File: src/rtl/controller_sequencer_pkg.sv
// Shared constants for the SAP-1 control unit: widths, opcodes, control-word bits and words.
package controller_sequencer_pkg;

  localparam int unsigned SAP_NUM_T = 6;
  localparam int unsigned SAP_OP_W  = 4;
  localparam int unsigned CW_W      = 12;

  localparam logic [SAP_OP_W-1:0] OP_LDA = 4'b0000;
  localparam logic [SAP_OP_W-1:0] OP_ADD = 4'b0001;
  localparam logic [SAP_OP_W-1:0] OP_SUB = 4'b0010;
  localparam logic [SAP_OP_W-1:0] OP_OUT = 4'b1110;
  localparam logic [SAP_OP_W-1:0] OP_HLT = 4'b1111;

  // Bit positions inside the control word
  localparam int unsigned CP_B     = 11;
  localparam int unsigned EP_B     = 10;
  localparam int unsigned LM_BAR_B = 9;
  localparam int unsigned CE_BAR_B = 8;
  localparam int unsigned LI_BAR_B = 7;
  localparam int unsigned EI_BAR_B = 6;
  localparam int unsigned LA_BAR_B = 5;
  localparam int unsigned EA_B     = 4;
  localparam int unsigned SU_B     = 3;
  localparam int unsigned EU_B     = 2;
  localparam int unsigned LB_BAR_B = 1;
  localparam int unsigned LO_BAR_B = 0;

  // Named control words (active-low loads/enables idle high)
  localparam logic [CW_W-1:0] CW_IDLE = 12'h3E3;
  localparam logic [CW_W-1:0] CW_T1   = 12'h5E3;
  localparam logic [CW_W-1:0] CW_T2   = 12'hBE3;
  localparam logic [CW_W-1:0] CW_T3   = 12'h263;
  localparam logic [CW_W-1:0] CW_LDA4 = 12'h1A3;
  localparam logic [CW_W-1:0] CW_LDA5 = 12'h2C3;
  localparam logic [CW_W-1:0] CW_ADD4 = 12'h1A3;
  localparam logic [CW_W-1:0] CW_ADD5 = 12'h2E1;
  localparam logic [CW_W-1:0] CW_ADD6 = 12'h3C7;
  localparam logic [CW_W-1:0] CW_SUB4 = 12'h1A3;
  localparam logic [CW_W-1:0] CW_SUB5 = 12'h2E1;
  localparam logic [CW_W-1:0] CW_SUB6 = 12'h3CF;
  localparam logic [CW_W-1:0] CW_OUT4 = 12'h3F2;

  // One-hot T-states
  typedef enum logic [SAP_NUM_T-1:0] {
    ST_T1 = 6'b000001,
    ST_T2 = 6'b000010,
    ST_T3 = 6'b000100,
    ST_T4 = 6'b001000,
    ST_T5 = 6'b010000,
    ST_T6 = 6'b100000
  } t_state_e;

endpackage

File: src/rtl/controller_sequencer_if.sv
// Opcode in, control word / ring state / halt flag out.
interface controller_sequencer_if;
  import controller_sequencer_pkg::*;

  logic [SAP_OP_W-1:0]  opcode;
  logic [CW_W-1:0]      cont_signal;
  logic [SAP_NUM_T-1:0] t_state;
  logic                 hlt;

  modport master (output opcode, input cont_signal, input t_state, input hlt);
  modport slave  (input opcode, output cont_signal, output t_state, output hlt);
endinterface

File: src/rtl/controller_sequencer_ring_counter.sv
// One-hot T-state ring with hold and self-recovery from illegal states.
module controller_sequencer_ring_counter #(
  parameter int unsigned NUM_T = 6
) (
  input  logic             clk,
  input  logic             clr,
  input  logic             hold,
  output logic [NUM_T-1:0] t
);

  localparam logic [NUM_T-1:0] T_FIRST = NUM_T'(1);

  logic [NUM_T-1:0] t_q;
  logic [NUM_T-1:0] t_d;

  // State register, synchronous clear to T1
  always_ff @(posedge clk) begin
    if (clr) t_q <= T_FIRST;
    else     t_q <= t_d;
  end

  // Next state: hold, recover, or rotate left by one
  always_comb begin
    t_d = t_q;
    if (hold)               t_d = t_q;
    else if (!$onehot(t_q)) t_d = T_FIRST;
    else                    t_d = {t_q[NUM_T-2:0], t_q[NUM_T-1]};
  end

  assign t = t_q;

endmodule

File: src/rtl/controller_sequencer.sv
// SAP-1 control unit: ring counter, sticky halt flag and control-word decoder.
module controller_sequencer
  import controller_sequencer_pkg::*;
#(
  parameter int unsigned NUM_T = SAP_NUM_T,
  parameter int unsigned OP_W  = SAP_OP_W
) (
  input  logic                   clk,
  input  logic                   clr,
  controller_sequencer_if.slave  bus
);

  logic [NUM_T-1:0] t;
  logic [OP_W-1:0]  op;
  logic             halted_q;
  logic             halted_d;
  logic             hlt_now;
  logic             hold;
  logic [CW_W-1:0]  cw;

  assign op      = bus.opcode;
  assign hlt_now = (t == ST_T4) && (op == OP_HLT);
  assign hold    = halted_q | hlt_now;

  controller_sequencer_ring_counter #(.NUM_T(NUM_T)) u_ring (
    .clk  (clk),
    .clr  (clr),
    .hold (hold),
    .t    (t)
  );

  // Halt flag register, cleared only by clr
  always_ff @(posedge clk) begin
    if (clr) halted_q <= 1'b0;
    else     halted_q <= halted_d;
  end

  // Halt flag next state: set on HLT in T4, then sticky
  always_comb begin
    halted_d = halted_q;
    if (hlt_now) halted_d = 1'b1;
  end

  // Control-word decode of current T-state and opcode; idle under clear or halt
  always_comb begin
    cw = CW_IDLE;
    if (!clr && !halted_q) begin
      case (t)
        ST_T1: cw = CW_T1;
        ST_T2: cw = CW_T2;
        ST_T3: cw = CW_T3;
        ST_T4: begin
          case (op)
            OP_LDA:  cw = CW_LDA4;
            OP_ADD:  cw = CW_ADD4;
            OP_SUB:  cw = CW_SUB4;
            OP_OUT:  cw = CW_OUT4;
            default: cw = CW_IDLE;
          endcase
        end
        ST_T5: begin
          case (op)
            OP_LDA:  cw = CW_LDA5;
            OP_ADD:  cw = CW_ADD5;
            OP_SUB:  cw = CW_SUB5;
            default: cw = CW_IDLE;
          endcase
        end
        ST_T6: begin
          case (op)
            OP_ADD:  cw = CW_ADD6;
            OP_SUB:  cw = CW_SUB6;
            default: cw = CW_IDLE;
          endcase
        end
        default: cw = CW_IDLE;
      endcase
    end
  end

  assign bus.cont_signal = cw;
  assign bus.t_state     = t;
  assign bus.hlt         = halted_q;

endmodule

File: src/flat_wrapper.sv
// flat-port wrapper written by rule: the top's interface ports become plain ports
module controller_sequencer_flat import controller_sequencer_pkg::*;
#(
  parameter int unsigned NUM_T = SAP_NUM_T,
  parameter int unsigned OP_W  = SAP_OP_W
)
  (clk, clr, bus_opcode, bus_cont_signal, bus_t_state, bus_hlt);
  controller_sequencer_if bus_i ();
  input  logic clk;
  input  logic clr;
  input wire logic [$bits(bus_i.opcode)-1:0] bus_opcode;
  output wire logic [$bits(bus_i.cont_signal)-1:0] bus_cont_signal;
  output wire logic [$bits(bus_i.t_state)-1:0] bus_t_state;
  output wire logic [$bits(bus_i.hlt)-1:0] bus_hlt;
  assign bus_i.opcode = bus_opcode;
  assign bus_cont_signal = bus_i.cont_signal;
  assign bus_t_state = bus_i.t_state;
  assign bus_hlt = bus_i.hlt;
  controller_sequencer #(.NUM_T(NUM_T), .OP_W(OP_W)) u_core (.clk(clk), .clr(clr), .bus(bus_i));
endmodule
File: config.mk
export PLATFORM = ihp-sg13g2
export DESIGN_NAME = controller_sequencer_flat
export DESIGN_NICKNAME = d
export VERILOG_FILES = /design/src/rtl/controller_sequencer_pkg.sv /design/src/rtl/controller_sequencer_if.sv /design/src/rtl/controller_sequencer_ring_counter.sv /design/src/rtl/controller_sequencer.sv /design/src/flat_wrapper.sv
export SDC_FILE = /design/constraint.sdc
export NUM_CORES = 1
export LEC_CHECK = 0
export BUFFER_PORTS_ARGS = -buffer_cell sg13g2_buf_2
export CORE_AREA = 20 20 83 86
export CTS_CLUSTER_SIZE = 8
export DETAILED_ROUTE_END_ITERATION = 12
export DIE_AREA = 0 0 103 106
export PLACE_DENSITY_LB_ADDON = 0.2
export SYNTH_ARGS = -nofsm -noshare
export SYNTH_HDL_FRONTEND = slang
export SYNTH_SLANG_ARGS = --single-unit
File: constraint.sdc
create_clock -name clk -period 2.4 [get_ports clk]
set_input_delay 0.48 -clock clk [delete_from_list [all_inputs] [get_ports clk]]
set_output_delay 0.48 -clock clk [all_outputs]
set_load 0.05 [all_outputs]
[Word level (Yosys, flattened, before mapping)]
Cells that the tools add are included.
Word-level totals
  flip-flop bits (word level): 7
  input port bits: 6
Cells by class
  add/subtract/negate cells: 5
  eq/ne operators: 11
  multiplexer cells: 6
  bitwise gates (word level): 1
  reduce and logical (&&, ||, !) cells: 7
Operator list (number)
  case mux 12 bit (6 select lines): 1
  case mux 10 bit (2 select lines): 1
  case mux 9 bit (2 select lines): 1
  two-way mux 12 bit: 1
  case mux 6 bit (2 select lines): 1
  equality test 4 bit (second input constant): 2
  adder 1 x 1 -> 2 bit: 3
  equality test 6 x 1 -> 1 bit (second input constant): 1
  equality test 6 x 2 -> 1 bit (second input constant): 1
  equality test 6 x 3 -> 1 bit (second input constant): 1
  equality test 6 x 4 -> 1 bit (second input constant): 1
  equality test 6 x 5 -> 1 bit (second input constant): 1
  equality test 6 bit (second input constant): 1
  two-way mux 6 bit: 1
  equality test 4 x 1 -> 1 bit (second input constant): 1
  equality test 4 x 2 -> 1 bit (second input constant): 1
  logical NOT 4 bit: 1
  adder 2 x 2 -> 3 bit: 1
  adder 3 x 2 -> 3 bit: 1
  equality test 3 x 1 -> 1 bit (second input constant): 1
  OR reduction 3 bit: 1
  logical AND 1 bit: 2
  logical NOT 1 bit: 2
  OR reduction 2 bit: 1
  OR 1 bit: 1

[Logic depth before layout (Yosys ltp)]
Gate-level depths: netlist of run 1.
  depth after elaboration: 5
  gate-level depth with buffers: 5
  mapped depth without buffers: 4

[Hierarchy]
From an unflattened synthesis of run 1, not the netlist that was laid out.
Second synthesis, totals
  cells, all modules: 83
  area, all modules: 1141.0 um2
Modules (own cells, without submodules)
  controller_sequencer_ring_counter: times used 1, cells an instance 36, area an instance 634.8 um2, sequential area each 293.9 um2
  controller_sequencer: times used 1, cells an instance 47, area an instance 506.2 um2, sequential area each 49.0 um2

[Least setup slack after synthesis of run 1]
No wires, ideal clock.
  path kind: register -> output
  from: register u_core.u_ring.t_q[0] (netlist: u_core.u_ring.t[0])
  to: output bus_cont_signal[4]
  arrival time: 1.501 ns
  required time: 1.920 ns
  path slack: 0.419 ns
  cell stages (with the launch flop): 6
  cells stage by stage: dfrbpq_1 > buf_8 > nor4_2 > and2_2 > nand3_1 > inv_1
Between the ends
  word-level cells in the longest chain between the ends: 3
Ends and longest elaborated chain
  start, declared: RTL line controller_sequencer_ring_counter.sv:13  | logic [NUM_T-1:0] t_q;
  start signal, assigned: RTL line controller_sequencer_ring_counter.sv:19  | else t_q <= t_d;
  equality test 6 bit, or another cell as far along: RTL line controller_sequencer.sv:48  | case (t)
  case mux 12 bit (6 select lines) (*): RTL line controller_sequencer.sv:48
  two-way mux 12 bit (*): RTL line controller_sequencer.sv:47  | if (!clr && !halted_q) begin
  end, declared: RTL line flat_wrapper.sv:12  | output wire logic [$bits(bus_i.cont_signal)-1:0] bus_cont_signal;
Every way passes the cells marked *; elsewhere a longest branch is shown, timed or not.

[Final worst setup path of run 1]
  from: register u_core.u_ring.t_q[4] (netlist: u_core.u_ring.t[4])
  to: output bus_cont_signal[9]
The elaborated chain is that of the path after synthesis.

==> results of run 1 <==
-- registers in the layout, indices dropped and copies added, names as in the netlist --
name             flops
u_core.bus.hlt       1
u_core.u_ring.t      6
-- per-stage QoR --
step,instances,power (W),utilization (%),setup slack (ns)
after detailed placement,123,0.000272,38.4,0.735
after CTS,127,0.000324,39.2,0.646
final,127,0.000321,39.2,0.661
after global routing,127,0.000339,39.2,0.544
after global placement,123,0.000272,38.4,0.764
after floorplan,98,0.000257,-,0.419
-- metal layers --
metal | vias to the layer above | GRT usage (%) | part of all wire (%)
Metal1 | 391 | - | -
Metal2 | 320 | 9.70 | 58
Metal3 | 6 | 5.79 | 42
Metal4 | 0 | 0 | 0.36
Metal5 | - | 0 | 0
-- area by class of cell --
class                   instances  area share (%)
clock buffers                   3            1.84
clock inverters                 1           0.368
inverters                       4            1.47
multi-input cells              74            51.6
flip-flops and latches          7            23.2
tie cells                       7            3.43
repair buffers                 31            18.1
-- worst min-delay path: cells and delay by family, from the launching register on --
kind,cells,cell delay (ns)
AOI/OAI and AO/OA,1,0.05
and+or+nand+nor,1,0.03
DFF,1,0.18
-- cell families after synthesis --
kind of cell / share of synthesized area [%]
AND/OR/NAND/NOR: 40.0
multiplexers: 1.41
other: 0.565
AO/OA/AOI/OAI: 14.7
buffers and inverters: 13.3
flip-flops: 26.7
XOR/XNOR: 3.39
-- layout by cell type (no fill, tap or decap), types with 3 or more instances in the layout --
cell | netlist | final
and2_1 | 4 | 4
dfrbpq_1 | 7 | 7
nand3_1 | 5 | 5
nand3b_1 | 3 | 3
nor2_1 | 6 | 6
xor2_1 | 3 | 3
nor2b_1 | 5 | 5
or2_1 | 3 | 3
o21ai_1 | 8 | 8
nand2_1 | 9 | 9
inv_1 | 4 | 5
buf_1 | 0 | 7
a21oi_1 | 6 | 6
nand2b_1 | 3 | 3
nor4_2 | 3 | 3
tiehi | 1 | 7
buf_2 | 1 | 27
-- path summary, 6_finish.rpt --
path                 startpoint                 end  slack, ns  cells past startpoint
max          u_core.u_ring.t[4]  bus_cont_signal[9]       0.66                      6
min          u_core.u_ring.t[5]  u_core.u_ring.t[5]       0.30                      2
max reg2reg  u_core.u_ring.t[1]  u_core.u_ring.t[0]       1.27                      5
min reg2reg  u_core.u_ring.t[5]  u_core.u_ring.t[5]       0.30                      2
-- power by group through the flow --
stage | clock network (W) | registers, W | logic [W]
6_report | 0.0000512 | 0.000168 | 0.000102
5_1_grt | 0.0000592 | 0.000168 | 0.000111
4_1_cts | 0.0000533 | 0.000168 | 0.000103
3_5_place_dp | 0 | 0.000170 | 0.000102
3_3_place_gp | 0 | 0.000170 | 0.000102
2_1_floorplan | 0 | 0.000180 | 0.0000771
-- cell usage after synthesis (2+ instances only) --
cell	n	share of area [%]
inv_1	4	1.7
a21oi_1	6	4.2
nand3_1	5	3.5
a22oi_1	2	1.7
nor2_1	6	3.4
xor2_1	3	3.4
and2_1	4	2.8
or2_1	3	2.1
nand4_1	2	1.7
nand2_1	9	5.1
nor2b_1	5	3.5
dfrbpq_1	7	27
o21ai_1	8	5.7
buf_8	4	7.3
nand2b_1	3	2.1
nor3_1	2	1.4
nor4_2	3	5.1
nand3b_1	3	3.0
a21o_1	2	2.0
==> metrics.md, run 1 <==
| Metric | Value |
|---|---|
| DRC violations left | `0` |
| Fin nets | `134` |
| DIE AREA | `between 10,000 and 15,000 sq um` |
| Total GRT Usage | `around 3.7%` |
| Max Cap Violations | `0` |
| Share of cells above drive strength 1 | `25.2%` |
| Syn Inst Count | `92` |
| DP Area | `1450 sq um` |
| Root Buffer | `buf_2` |
| Total CTS buffers | `3` |
| Clock latency on the worst-skew pair | `roughly 0.15 ns` |
| Max-fanout violation count | `0` |
| Register area | `roughly 340 sq um` |
| Hold_buf cts | `0` |
| Clock Skew | `0.00260 ns` |
| Max VDD drop | `1400 uV` |
| Core area | `3770 sq um` |
| Multi-input gate area | `764 sq um` |
| Synth cell types | `30` |
| Post-route ant nets | `0` |
| Max H-tree Level | `1` |
| Final setup fails | `0` |
| Ys Warns | `1` |
| Net switching power | `0.0000937 W` |
| Slew Limit Fails | `0` |
| Hold Vio Cnt, Final | `0` |
| Antenna violations before repair | `0` |
| Area Growth Syn to Fin | `15.3%` |
| Via count | `about 720` |
| Crit-path slowest cell | `nor4_2` |
| Clock sink total | `7` |
| Chip width | `103 microns` |
| WL/cell | `21.7 microns` |
| Worst setup SP type | `flip-flop` |
| Buffer and inverter count on the worst path | `2` |
| Worst setup path class | `flip-flop to primary output` |
| Register bit total from synthesis | `7` |
| Worst Path Arrival | `between 1 and 1.5 ns` |
| Static leakage | `144 nW` |
| Worst path max stage delay | `0.22 ns` |
| Final cycle utilization of the critical path | `approximately 72%` |
| Clk pwr share | `about 16%` |
| Initial core utilization | `34.0%` |
| Post-Syn Area | `1280 sq um` |
| Vias per inst | `5.65` |
| Die height | `between 100 and 150 microns` |
| Sequential fraction of the synthesis area | `26.7%` |
| Row count | `16` |
| Fill count | `270` |
| Hold slack | `0.296 ns` |
| RSZ-0062 raised after global routing | `false` |
| Global route total overflow | `0` |
| Final Cell Area | `between 1000 and 1500 sq um` |
| Routed wl Metal4 | `10 microns` |
| Worst-path maximum fanout | `6` |
| Starting DRT DRC Count | `44` |
| Post-CTS sizing | `0` |
| DRT Metal2 WL | `~1600 microns` |
| # port buffers | `24` |
| WL Metal3 | `1150 microns` |
| Net Sw Frac | `29.2%` |
| Max Fclk | `575 MHz` |
| Worst slew pin tran | `0.259 ns` |
| Cell family with most CP delay | `simple AND/OR/NAND/NOR gates` |
| DP HPWL | `2260 microns` |
| Pre-antenna DRT Iters | `2` |
| Worst hold-check path type | `flip-flop to flip-flop` |
| Sum Neg Setup Slack | `0 ns` |
| CP cell instances | `buf_1 -> nor4_2 -> a22oi_1 -> nand2_1 -> nand4_1 -> buf_2` |
| DRT Wirelength | `2750 microns` |
| Crit end category | `primary output` |
| WP data required | `1.92 ns` |
| Vias in the first global route | `750` |
| Final RePlAce weighted congestion | `roughly 0.53` |
| PwrDens | `217 nW/um^2` |
| Slew headroom | `89.7%` |
| Flop pwr share | `52.4%` |
| Crit path time final | `1.74 ns` |
| Largest net degree at the start of global routing | `9` |
| Outcome | `finished clean` |
| Antenna diode count | `0` |
| Predominant post-synthesis flop cell | `dfrbpq_1` |
| I/O pins | `25` |
| Buffer depth of the longest clock path | `2` |
| Int Power | `0.000227 W` |
| CTS tree | `done` |
| Gate power share | `around a third` |
| First-pass GRT wire length | `around 4500 microns` |
| Clock-pin slew on the worst setup and hold paths | `approximately 0.040 ns` |
| Postcts setup bufs | `0` |
| Tapcell count | `0` |
| Syn_area_per_cell | `14.0 sq um` |
Power figures use the tool's default switching activity.
==> inputs of run 2 (changes only) <==
- clock period: 2.4 -> 1.5 ns (I/O delays scaled with it)
==> metrics.md, run 2 (synthesized netlist as in run 1, its figures left out) <==
| Metric | Value |
|---|---|
| Outcome | `finished clean` |
| Vias per inst | `5.60` |
| Largest net degree at the start of global routing | `8` |
| Max H-tree Level | `1` |
| Final setup fails | `0` |
| Post-route ant nets | `0` |
| I/O pins | `25` |
| Starting DRT DRC Count | `32` |
| Hold Path Origin | `clr` |
| First-pass GRT wire length | `4720 microns` |
| PwrDens | `341 nW/um^2` |
| Most common cell after layout, fill and taps aside | `buf_2` |
| Core area | `3770 sq um` |
| Chip width | `between 100 and 150 microns` |
| Sum Neg Setup Slack | `0 ns` |
| R2R depth | `4` |
| Clock Skew | `0.00176 ns` |
| Final Cell Area | `1580 sq um` |
| Worst hold path depth | `2` |
| Share of cells above drive strength 1 | `about 34%` |
| Initial core utilization | `34.0%` |
| Crit path time final | `1.43 ns` |
| Fin nets | `138` |
| Hold endpoint | `u_core.u_ring.t[5]` |
| Total GRT Usage | `3.93%` |
| Final Power | `approximately 0.00054 W` |
| Final RePlAce weighted congestion | `0.520` |
| Die height | `106 microns` |
| Static leakage | `138 nW` |
| Most frequent cells in the layout | `buf_2 (25), nand2_1 (9), o21ai_1 (8)` |
| CTS tree | `done` |
| Pre-antenna DRT Iters | `4` |
| Clock-pin slew on the worst setup and hold paths | `0.04 ns` |
| DIE AREA | `10,900 sq um` |
| Antenna violations before repair | `0` |
| Max VDD drop | `3450 uV` |
| Worst slew pin tran | `0.256 ns` |
| Root Buffer | `buf_2` |
| Slew headroom | `89.8%` |
| Worst setup SP type | `flip-flop` |
| Max Fclk | `701 MHz` |
| Antenna diode count | `0` |
| Vias in the first global route | `approximately 770` |
| CP Launch Point | `u_core.u_ring.t[1]` |
| Via count | `734` |
| Crit end category | `primary output` |
| Row count | `16` |
| Worst reg-to-reg setup slack | `between 0.4 and 0.5 ns` |
| Slew Limit Fails | `0` |
| DP HPWL | `2330 microns` |
| Clock sink total | `7` |
| # port buffers | `24` |
| Worst Path Arrival | `1.13 ns` |
| Total CTS buffers | `3` |
| Reg2reg end | `u_core.u_ring.t[0]` |
| Final cycle utilization of the critical path | `95.1%` |
| Worst hold-check path type | `input pin to flip-flop` |
| Buffer depth of the longest clock path | `2` |
| Tapcell count | `0` |
| DP Area | `1460 sq um` |
| Max-fanout violation count | `0` |
| Max FFs per register | `6` |
| Critical R2R Launch | `u_core.u_ring.t[4]` |
| WL/cell | `21.8 microns` |
| Hold slack | `0.317 ns` |
| DRT Wirelength | `around 2900 microns` |
| Global route total overflow | `0` |
| Clock latency on the worst-skew pair | `0.15 ns` |
| DRC violations left | `0` |
| Worst setup path class | `flip-flop to primary output` |
| WP data required | `1.20 ns` |
| Hold Vio Cnt, Final | `0` |
| Worst-path maximum fanout | `7` |
| Area Growth Syn to Fin | `22.7%` |
| Max Cap Violations | `0` |
-- run 2: cell count changes in the layout (fill, tap and decap cells not counted), moves of 2 or more --
cell	previous run	this run
buf_4	0	5
buf_2	27	25
dfrbpq_1	7	1
dfrbpq_2	0	6
-- run 2: timing repair --
item / 4_1_cts / 5_1_grt
setup buffers: 0 / 4
setup endpoints to repair: 0 / 6
gates resized for setup: 0 / 12
hold buffers: 0 / 0
-- run 2: metal layers --
| metal | routed length (microns) | track usage (%) |
|---|---|---|
| Metal5 | 0 | 0 |
| Metal4 | 6 | 0 |
| Metal3 | 1240 | 6.06 |
| Metal2 | 1610 | 10.3 |
-- run 2: critical path, stage by stage, from the launching register on --
cell	delay [ns]
dfrbpq_2	0.22
buf_4	0.10
nor4_2	0.19
nand2_1	0.11
buf_1	0.08
nor3_1	0.12
buf_4	0.16
-- run 2: area by class of cell --
| cell class | count | area [sq um] |
|---|---|---|
| Multi-Input combinational cell | 74 | 769 |
| Inverter | 4 | 23.6 |
| Fill cell | 268 | 2200 |
| Sequential cell | 7 | 354 |
| Clock buffer | 3 | 27.2 |
| Tie cell | 7 | 50.8 |
| Clock inverter | 1 | 5.44 |
| Timing Repair Buffer | 35 | 347 |
-- run 2: per-stage QoR --
step | cells | util (%) | setup slack [ns]
5_1_grt | 131 | 41.8 | -0.0422
3_5_place_dp | 123 | 38.7 | 0.182
2_1_floorplan | 98 | - | -0.140
6_report | 131 | 41.8 | 0.0741
4_1_cts | 127 | 39.6 | 0.0149
3_3_place_gp | 123 | 38.7 | 0.215
-- run 2: how the worst max path moves through the flow --
stage | to | slack, ns | cells past startpoint
CTS | bus_cont_signal[5] | 0.01 | 6
global route | bus_cont_signal[3] | -0.04 | 6
global placement | bus_cont_signal[5] | 0.21 | 6
finish | bus_cont_signal[3] | 0.07 | 6
floorplan | bus_cont_signal[4] | -0.14 | 5
detailed placement | bus_cont_signal[2] | 0.18 | 6
-- run 2: power by group --
group          internal, W  switching (W)
clock network    0.0000414      0.0000394
registers         0.000266      0.0000135
logic            0.0000767       0.000101
total             0.000384       0.000154
==> inputs of run 3 (changes only) <==
- ABC_AREA: not set -> 1
- SETUP_SLACK_MARGIN: not set -> 0.4
==> metrics.md, run 3 <==
| Metric | Value |
|---|---|
| Syn Inst Count | `103` |
| Worst reg-to-reg setup slack | `0.13 ns` |
| Post-synthesis compound-gate area fraction | `10.7%` |
| Critical R2R Launch | `u_core.u_ring.t[1]` |
| Largest family of logic cells by synthesized area | `simple AND/OR/NAND/NOR gates` |
| Pre-antenna DRT Iters | `4` |
| Max-fanout violation count | `0` |
| Core area | `3770 sq um` |
| Post-Syn Area | `1140 sq um` |
| Synth top area share | `30.1%` |
| Antenna diode count | `0` |
| DIE AREA | `10,900 sq um` |
| Worst hold-check path type | `flip-flop to flip-flop` |
| WP data required | `1.20 ns` |
| Most instantiated cells after synthesis | `nand2_1 (19), inv_1 (15), nor2_1 (15)` |
| CP Launch Point | `u_core.u_ring.t[5]` |
| Crit path capture | `bus_cont_signal[6]` |
| Post-synthesis xor/xnor area fraction | `0%` |
| Post-route ant nets | `0` |
| Buffer depth of the longest clock path | `2` |
| CP cell instances | `nor2_2 -> nand2_2 -> a21oi_2 -> nor2_2 -> buf_1 -> a21oi_2 -> nand3_1 -> buf_4` |
| Slew headroom | `between 90% and 100%` |
| Worst setup SP type | `flip-flop` |
| DP HPWL | `2230 microns` |
| Leading area contributor after synthesis | `dfrbpq_1` |
| Register bit total from synthesis | `7` |
| Final setup margin | `0.112 ns` |
| Chip width | `103 microns` |
| Reg2reg end | `u_core.u_ring.t[0]` |
| Hold Path Origin | `u_core.u_ring.t[3]` |
| PwrDens | `361 nW/um^2` |
| Root Buffer | `buf_2` |
| Row count | `16` |
| Fill count | `243` |
| Crit-path slowest cell | `dfrbpq_2` |
| Vias in the first global route | `~790` |
| Max VDD drop | `between 3000 and 4000 uV` |
| Worst path max stage delay | `0.22 ns` |
| Via count | `743` |
| Die height | `106 microns` |
| Worst-path maximum fanout | `4` |
| Global route total overflow | `0` |
| Slew Limit Fails | `0` |
| Sum Neg Setup Slack | `0 ns` |
| WL/cell | `between 15 and 20 microns` |
| Clock latency on the worst-skew pair | `0.15 ns` |
| Most common cell after layout, fill and taps aside | `buf_1` |
| RSZ-0062 raised after global routing | `true` |
| DRT Wirelength | `2800 microns` |
| Starting DRT DRC Count | `26` |
| Mux contribution to synthesized area | `0%` |
| Worst Path Arrival | `~1.1 ns` |
| Crit end category | `primary output` |
| Max FFs per register | `6` |
| Sequential fraction of the synthesis area | `between 30% and 40%` |
| Clock sink total | `7` |
| Max Cap Violations | `0` |
| Final RePlAce weighted congestion | `0.519` |
| Max Fclk | `around 720 MHz` |
| Final cycle utilization of the critical path | `92.5%` |
| I/O pins | `25` |
| Syn_area_per_cell | `11.1 sq um` |
| Outcome | `finished clean` |
| Hold_buf cts | `0` |
| Share of cells above drive strength 1 | `47.3%` |
| Clock-pin slew on the worst setup and hold paths | `0.05 ns` |
| Largest net degree at the start of global routing | `6` |
| Total GRT Usage | `around 3.7%` |
| Most frequent cells in the layout | `buf_1 (27), buf_2 (18), nor2_2 (17)` |
| Vias per inst | `4.45` |
| Static leakage | `129 nW` |
| Worst slew pin tran | `0.233 ns` |
| Initial core utilization | `a little under a third` |
| Ys Warns | `1` |
| Fin nets | `174` |
| # port buffers | `24` |
| Final setup fails | `0` |
| Synth cell types | `18` |
| DRC violations left | `0` |
| Predominant post-synthesis flop cell | `dfrbpq_1` |
| Antenna violations before repair | `0` |
| Crit path time final | `1.39 ns` |
| Max H-tree Level | `1` |
| Hold Vio Cnt, Final | `0` |
| Area contributors post-synth | `dfrbpq_1 (30%), nand2_1 (12%), nor2_1 (9.6%)` |
| Area Growth Syn to Fin | `64.0%` |
| Count leader, synth | `nand2_1` |
| Clock Skew | `0.00275 ns` |
| Worst setup path class | `flip-flop to primary output` |
| CTS tree | `done` |
| Setup WS pre-CTS | `0.154 ns` |
| Tapcell count | `0` |
| First-pass GRT wire length | `roughly 4400 microns` |
| Total CTS buffers | `3` |
| R2R depth | `16` |
| Post-synthesis simple-gate area fraction | `48.6%` |
==> run 3: cell count changes in the layout (fill, tap and decap cells not counted), sizes merged, moves of 3 or more <==
| cell | delta |
|---|---|
| nand2 | +19 |
| buf | +19 |
| inv | +15 |
| and2 | -5 |
| nor4 | -4 |
| nor2 | +17 |
| xor2 | -3 |
==> run 3: layout make-up <==
type / instances / area (sq um) / area share [%]
clock buffers: 3 / 27.2 / 1.46
clock inverters: 1 / 5.44 / 0.291
inverters: 19 / 118 / 6.31
multi-input cells: 76 / 744 / 39.8
flip-flops and latches: 7 / 354 / 18.9
tie cells: 7 / 50.8 / 2.72
repair buffers: 54 / 570 / 30.5
==> run 3: critical path: cells and delay by family (launching register included) <==
kind / cells / cell delay, ns
buffers and inverters: 2 / 0.21
flip-flops: 1 / 0.22
AND/OR/NAND/NOR: 4 / 0.32
AO/OA/AOI/OAI: 2 / 0.19
==> run 3: how the worst min path moves through the flow <==
stage                               to  slack [ns]  cells past startpoint
global route        u_core.u_ring.t[1]        0.36                      2
finish              u_core.u_ring.t[3]        0.33                      2
CTS                 u_core.u_ring.t[3]        0.33                      2
detailed placement  u_core.u_ring.t[2]        0.32                      2
global placement    u_core.u_ring.t[2]        0.31                      2
floorplan           u_core.u_ring.t[2]        0.38                      2
==> run 3: where the power goes <==
group	switching (W)	total, W	internal, W
logic	0.000178	0.000315	0.000137
clock network	0.0000453	0.0000869	0.0000415
registers	0.00000644	0.000272	0.000266
total	0.000230	0.000674	0.000444
==> run 3: layer usage <==
layer   global-route usage (%)  wire length [microns]  share of wire, %  up-vias
Metal5                       0                      0                 0        -
Metal2                    8.69                   1470                52      300
Metal3                    6.32                   1310                47        6
Metal4                       0                     20              0.72        0
Metal1                       -                      -                 -      437
==> run 3: cell families (layout without fill, tap and decap cells) <==
kind of cell	Yosys count	after routing
other	1	7
DFF	7	7
and+or+nand+nor	64	64
buffers and inverters	19	77
AOI/OAI and AO/OA	12	12
==> run 3: what timing repair did <==
action | 4_1_cts | 5_1_grt
cloned | 0 | 0
endpoints found under the setup margin | 12 | 14
pin swaps | 13 | 6
gates resized for setup | 24 | 7
setup buffers | 24 | 6
==> run 3: stage by stage <==
stage / total power (W) / util, % / hold WS [ns] / std cells / cell area [sq um]
final: 0.000674 / 49.5 / 0.332 / 167 / 1870
after global placement: 0.000484 / 38.5 / 0.310 / 133 / 1450
after floorplan: 0.000431 / - / 0.377 / 109 / 1240
after detailed placement: 0.000486 / 38.5 / 0.318 / 133 / 1450
after CTS: 0.000660 / 47.6 / 0.333 / 161 / 1800
after global routing: 0.000709 / 49.5 / 0.364 / 167 / 1870
